<file path="src/rtl/fifo_sync_pkt.sv">
// Packet-aware synchronous FIFO: beats stay speculative until wr_last commits them; aborts roll back.
// Optional build macro FIFO_PKT_OVERSIZE_DROP_EN: drop packets that can never fit instead of stalling.
module fifo_sync_pkt #(
    parameter int DATA_WIDTH = 8,
    parameter int DEPTH      = 256,
    parameter int ADDR_WIDTH = $clog2(DEPTH)
) (
    input  logic                  clk,
    input  logic                  rst_n,
    input  logic                  clear,
    input  logic [DATA_WIDTH-1:0] wr_data,
    input  logic                  wr_last,
    input  logic                  wr_valid,
    output logic                  wr_ready,
    input  logic                  wr_abort,
    output logic [DATA_WIDTH-1:0] rd_data,
    output logic                  rd_last,
    output logic                  rd_valid,
    input  logic                  rd_ready,
    input  logic [ADDR_WIDTH:0]   af_thresh,
    input  logic [ADDR_WIDTH:0]   ae_thresh,
    output logic                  full,
    output logic                  empty,
    output logic                  almost_full,
    output logic                  almost_empty,
    output logic [ADDR_WIDTH:0]   count,
    output logic [ADDR_WIDTH:0]   free,
    output logic                  overflow
);
    localparam logic [ADDR_WIDTH:0] DEPTH_W = (ADDR_WIDTH+1)'(DEPTH);

`ifdef FIFO_PKT_OVERSIZE_DROP_EN
    typedef enum logic [1:0] {S_IDLE, S_IN_PKT, S_DROP} wr_state_t;
`else
    typedef enum logic [1:0] {S_IDLE, S_IN_PKT} wr_state_t;
`endif

    wr_state_t             state;
    logic [ADDR_WIDTH:0]   wr_ptr, wr_commit, rd_ptr;
    logic [ADDR_WIDTH:0]   used;
    logic                  in_drop, oversize, wr_en, fetch;
    logic [DATA_WIDTH:0]   mem [DEPTH];

`ifdef FIFO_PKT_OVERSIZE_DROP_EN
    logic ovf_q;
    assign in_drop  = (state == S_DROP);
    // Nothing committed yet the RAM is full: this packet is larger than DEPTH.
    assign oversize = (state == S_IN_PKT) && full && (wr_commit == rd_ptr);
    assign overflow = ovf_q;
`else
    assign in_drop  = 1'b0;
    assign oversize = 1'b0;
    assign overflow = 1'b0;
`endif

    always_comb begin
        used         = wr_ptr - rd_ptr;
        free         = DEPTH_W - used;
        full         = (free == '0);
        count        = wr_commit - rd_ptr;
        empty        = (count == '0) && !rd_valid;
        almost_full  = (used >= (DEPTH_W - af_thresh));
        almost_empty = (count <= ae_thresh);
        wr_ready     = in_drop || !full;
        wr_en        = wr_valid && wr_ready && !in_drop && !wr_abort && !oversize && !clear;
        fetch        = (rd_ptr != wr_commit) && (!rd_valid || rd_ready);
    end

    always_ff @(posedge clk or negedge rst_n) begin
        if (!rst_n) begin
            state     <= S_IDLE;
            wr_ptr    <= '0;
            wr_commit <= '0;
            rd_ptr    <= '0;
            rd_valid  <= 1'b0;
        end else if (clear) begin
            state     <= S_IDLE;
            wr_ptr    <= '0;
            wr_commit <= '0;
            rd_ptr    <= '0;
            rd_valid  <= 1'b0;
        end else begin
            if (fetch) begin
                rd_ptr   <= rd_ptr + 1'b1;
                rd_valid <= 1'b1;
            end else if (rd_valid && rd_ready) begin
                rd_valid <= 1'b0;
            end

            // Abort beats everything, including a last beat offered in the same cycle.
            if (wr_abort) begin
                wr_ptr <= wr_commit;
                state  <= S_IDLE;
`ifdef FIFO_PKT_OVERSIZE_DROP_EN
            end else if (oversize) begin
                wr_ptr <= wr_commit;
                state  <= S_DROP;
            end else if (in_drop) begin
                if (wr_valid && wr_last)
                    state <= S_IDLE;
`endif
            end else if (wr_en) begin
                wr_ptr <= wr_ptr + 1'b1;
                if (wr_last) begin
                    wr_commit <= wr_ptr + 1'b1;
                    state     <= S_IDLE;
                end else begin
                    state     <= S_IN_PKT;
                end
            end
        end
    end

`ifdef FIFO_PKT_OVERSIZE_DROP_EN
    always_ff @(posedge clk or negedge rst_n) begin
        if (!rst_n)
            ovf_q <= 1'b0;
        else if (clear)
            ovf_q <= 1'b0;
        else if (!wr_abort && oversize)
            ovf_q <= 1'b1;
    end
`endif

    // RAM and output register carry no reset so they map onto block RAM.
    always_ff @(posedge clk) begin
        if (wr_en)
            mem[wr_ptr[ADDR_WIDTH-1:0]] <= {wr_last, wr_data};
        if (fetch && !clear)
            {rd_last, rd_data} <= mem[rd_ptr[ADDR_WIDTH-1:0]];
    end

endmodule
</file>
<file path="config.mk">
export PLATFORM = asap7
export DESIGN_NAME = fifo_sync_pkt
export DESIGN_NICKNAME = d
export VERILOG_FILES = /design/src/rtl/fifo_sync_pkt.sv
export SDC_FILE = /design/constraint.sdc
export NUM_CORES = 2
export LEC_CHECK = 0
export ABC_AREA = 1
export BUFFER_PORTS_ARGS = -buffer_cell BUFx2_ASAP7_75t_R
export CORE_MARGIN = 1
export CORE_UTILIZATION = 60
export CORNER = TC
export CTS_BUF_LIST = BUFx4_ASAP7_75t_R BUFx8_ASAP7_75t_R
export CTS_CLUSTER_DIAMETER = 25
export DETAILED_ROUTE_END_ITERATION = 10
export PLACE_DENSITY_LB_ADDON = 0.12
export SLEW_MARGIN = 30
export SYNTH_ARGS = -nofsm -noshare
export SYNTH_HDL_FRONTEND = slang
export SYNTH_SLANG_ARGS = --single-unit
</file>
<file path="constraint.sdc">
# times in ps, capacitances in fF
create_clock -name clk -period 680 [get_ports clk]
set_input_delay 102 -clock clk [delete_from_list [all_inputs] [get_ports clk]]
set_output_delay 102 -clock clk [all_outputs]
set_load 2 [all_outputs]
</file>
==> impl_metrics.yaml <==
status:
  status: "completed"
cells_and_area:
  drive_gt1_share_pct: 11.7
  mostFrequentLayoutCells: "AOI21x1 (2627), NOR2x1 (2459), INVx1 (2383)"
  nFillCells: 19000
  design_area_sq_um: 2190
  syn2layout_area_growth_pct: 2.68
  nets: 16100
  diodes: 0
  final_common_cell: "AOI21x1"
placement:
  io_buffers: 65
  placed_area_sq_um: 2100
  dp_hpwl_um: 33200
  place.gp.congestion: 0.581
  pre_cts_ws_ps: 38.9
worst_setup_path:
  max_stage_delay_ps: 62
  r2r_cells: 18
  crit_path_frequent_cell: "BUFx3"
  crit_path_top_delay_cell: "DFFASRHQNx1"
  endpoint_kind: "primary output"
  required_ps: 578
  critical_path_buf_inv_count: 5
  path_cells: "BUFx3 -> INVx11 -> NAND2x1 -> INVx1 -> FAx1 -> BUFx3 -> OA21x2 -> AOI221x1 -> MAJx2 -> NOR2x1 -> OAI22x1 -> AO21x1 -> AND2x2 -> OAI21x1 -> BUFx2"
  arrival_ps: 559
  critical_path_cell_count: 15
  critPathLaunchType: "flop"
  path_class: "reg2out"
  crit_fanout: 3
  critPathTopFamily: "buffers and inverters"
sta:
  max_freq_mhz: 1510
  timing.final.crit_share_pct: 97.2
  hold_violations: 0
  final_max_slew_viol_count: 0
  finClkSkew_ps: 12.7
  finalCriticalPeriod_ps: 661
  worst_slew_pin_slew_ps: 256
  rsz0062_at_grt: "yes"
  setup_ws_ps: 19.0
  finalSetupViolations: 0
  relSlewSlack_pct: 20.0
global_routing:
  grt_pass1_wl_um: 80600
  use_m3_pct: 36.1
  grt_max_degree: 96
  grtUsagem2_pct: 41.4
  use_m4_pct: 3.66
  overflow: 0
  grt_pass1_vias: 126000
  grtUsageTotal_pct: 17.2
  grt.busiest_layer: "M2"
synthesis:
  syn_inst: 16700
  syn_area_sq_um: 2140
  synth-seq-cells: 2341
  ys.warnings.count: 1
  synth.distinct_cells: 48
  synth-seq-area-share_pct: 32.1
  synth-main-ff-cell: "DFFHQNx1"
  syn_avg_cell_area_sq_um: 0.128
  async_reset_ff_share_pct: 1.20
floorplan:
  die_w_um: 61.7
  rows: 220
  start_util_pct: 60.4
  ios: 67
  dieArea_sq_um: 3800
  core_area_sq_um: 3540
  die_h_um: 61.7
cts:
  numCtsBuffers: 298
  ctsHtreeMaxLevel: 5
  cts.clk_slew.worst_paths_ps: 15
  insertion_delay_ps: 136
  cts_tree: "built"
  root_buffer: "BUFx8"
  clock_sinks: 2341
  clockBufferDepth: 4
routing:
  routed_wl_um: 56300
  route.detailed.drc: 0
  route.detailed.wl_per_inst_um: 3.33
  routed_via_density: 8.73
  ant_nets: 0
  dr.pass1.iters: 5
  num_vias: 147000
  drt-initial-drc-count: 2353
pwr:
  ir_worst_vdd_v: 0.00371
  leakage_nw: 1880
  cellPowerDensity_nw_per_um2: 5540
  total_power_mw: 12.2
min_path:
  hold_class: "in2async"
run:
  max-cap-violations: 0
[metal layers]
metal / routed length [um] / part of all wire (%)
M3: 27900 / 50
M2: 20000 / 36
M7: 0 / 0
M6: 12 / 0.021
M4: 7190 / 13
M5: 1120 / 2.0
[tightest hold or removal path, cell delays in order]
cell,delay (ps)
BUFx2,13
BUFx2,17
BUFx2,58
[power breakdown]
group	internal [mW]	total [mW]	leakage, nW	switching (mW)
logic	1.67	4.08	1270	2.41
registers	4.31	4.37	511	0.0550
clock network	2.15	3.71	105	1.56
[final cells by class]
type                    count  area, sq um  share of cell area, %
multi-input cells       10200         1200                   54.9
well taps                 662         19.3                  0.880
inverters                2415          107                   4.87
clock buffers             487         76.9                   3.50
clock inverters            24         1.79                 0.0817
flip-flops and latches   2341          685                   31.2
tie cells                  29         1.27                 0.0578
repair buffers            733         99.3                   4.53
[registers in the layout, summed over array words and instances, names as in the netlist]
name       count
rd_last        1
wr_ptr         9
mem         2304
wr_commit      9
rd_ptr         9
rd_data        8
rd_valid       1
[stage by stage]
step | TNS, ps | hold WS, ps | instances | util (%)
4_1_cts | 0 | 0.0125 | 16900 | 61.5
2_1_floorplan | 0 | 60.0 | 16700 | -
5_1_grt | -7.84 | 6.81 | 16900 | 62.0
6_report | 0 | 18.7 | 16900 | 62.0
3_5_place_dp | 0 | 63.3 | 16300 | 59.3
3_3_place_gp | 0 | 62.7 | 16300 | 59.2
[final timing paths]
path	start	endpoint	slack (ps)
max	rd_ptr[0]$_DFFE_PN0P_	almost_full	19
min	rst_n	rd_valid$_DFFE_PN0P_	19
max reg2reg	rd_ptr[0]$_DFFE_PN0P_	mem[116][7]$_DFFE_PP_	24
min reg2reg	wr_commit[5]$_DFFE_PN0P_	wr_commit[5]$_DFFE_PN0P_	63
max in group asynchronous	rst_n	rd_ptr[4]$_DFFE_PN0P_	619
min in group clk	wr_data[1]	mem[28][1]$_DFFE_PP_	25
[cells by family after synthesis]
kind of cell | after synthesis | synth area share (%)
DFF | 2341 | 32.1
adders and majority gates | 5 | 0.0409
AOI/OAI and AO/OA | 4975 | 26.5
other | 2 | 0.00409
xor gates and xnor gates | 49 | 0.370
buffers and inverters | 4105 | 11.6
and+or+nand+nor | 5177 | 29.4
[cell usage after synthesis, types with 2 or more instances]
| library cell | instances | area share, % |
|---|---|---|
| BUFx8 | 9 | 0.074 |
| NAND2x1 | 265 | 1.1 |
| XNOR2x1 | 2 | 0.016 |
| BUFx4f | 47 | 0.26 |
| OR3x1 | 14 | 0.057 |
| INVx3 | 2 | 0.0068 |
| MAJx2 | 2 | 0.012 |
| DFFHQNx1 | 2313 | 32 |
| AOI221x1 | 165 | 1.6 |
| DFFASRHQNx1 | 28 | 0.50 |
| NOR2x1 | 2460 | 10 |
| AOI21x1 | 2627 | 14 |
| NAND2x2 | 2 | 0.014 |
| BUFx6f | 71 | 0.48 |
| BUFx2 | 1120 | 3.8 |
| XNOR2x2 | 12 | 0.090 |
| OAI22x1 | 11 | 0.075 |
| BUFx3 | 239 | 0.98 |
| OA21x2 | 480 | 2.3 |
| BUFx4 | 103 | 0.49 |
| AOI211x1 | 12 | 0.098 |
| OA211x2 | 4 | 0.022 |
| NOR3x2 | 18 | 0.25 |
| AOI22x1 | 93 | 0.63 |
| OA22x2 | 2 | 0.014 |
| AO221x1 | 186 | 1.3 |
| OR2x2 | 5 | 0.020 |
| AND2x2 | 43 | 0.18 |
| INVx1 | 2408 | 4.9 |
| XOR2x2 | 34 | 0.26 |
| AO22x1 | 23 | 0.14 |
| OAI21x1 | 302 | 1.6 |
| BUFx5 | 99 | 0.54 |
| NAND3x2 | 17 | 0.23 |
| INVx2 | 5 | 0.014 |
| AO32x1 | 6 | 0.033 |
| AO21x1 | 1064 | 4.4 |
| FAx1 | 3 | 0.029 |
| NAND3x1 | 16 | 0.12 |
| NOR3x1 | 2297 | 17 |
| AND3x1 | 37 | 0.15 |
| AND4x1 | 2 | 0.0096 |
[repair_timing]
action,CTS,global route
hold buffers,6,1
hold endpoints to repair,29,9
gates resized for setup,6,1
pin swaps,3,4
setup buffers,8,7
setup endpoints to repair,2,4
No activity file was read; power rests on OpenSTA's default activity.
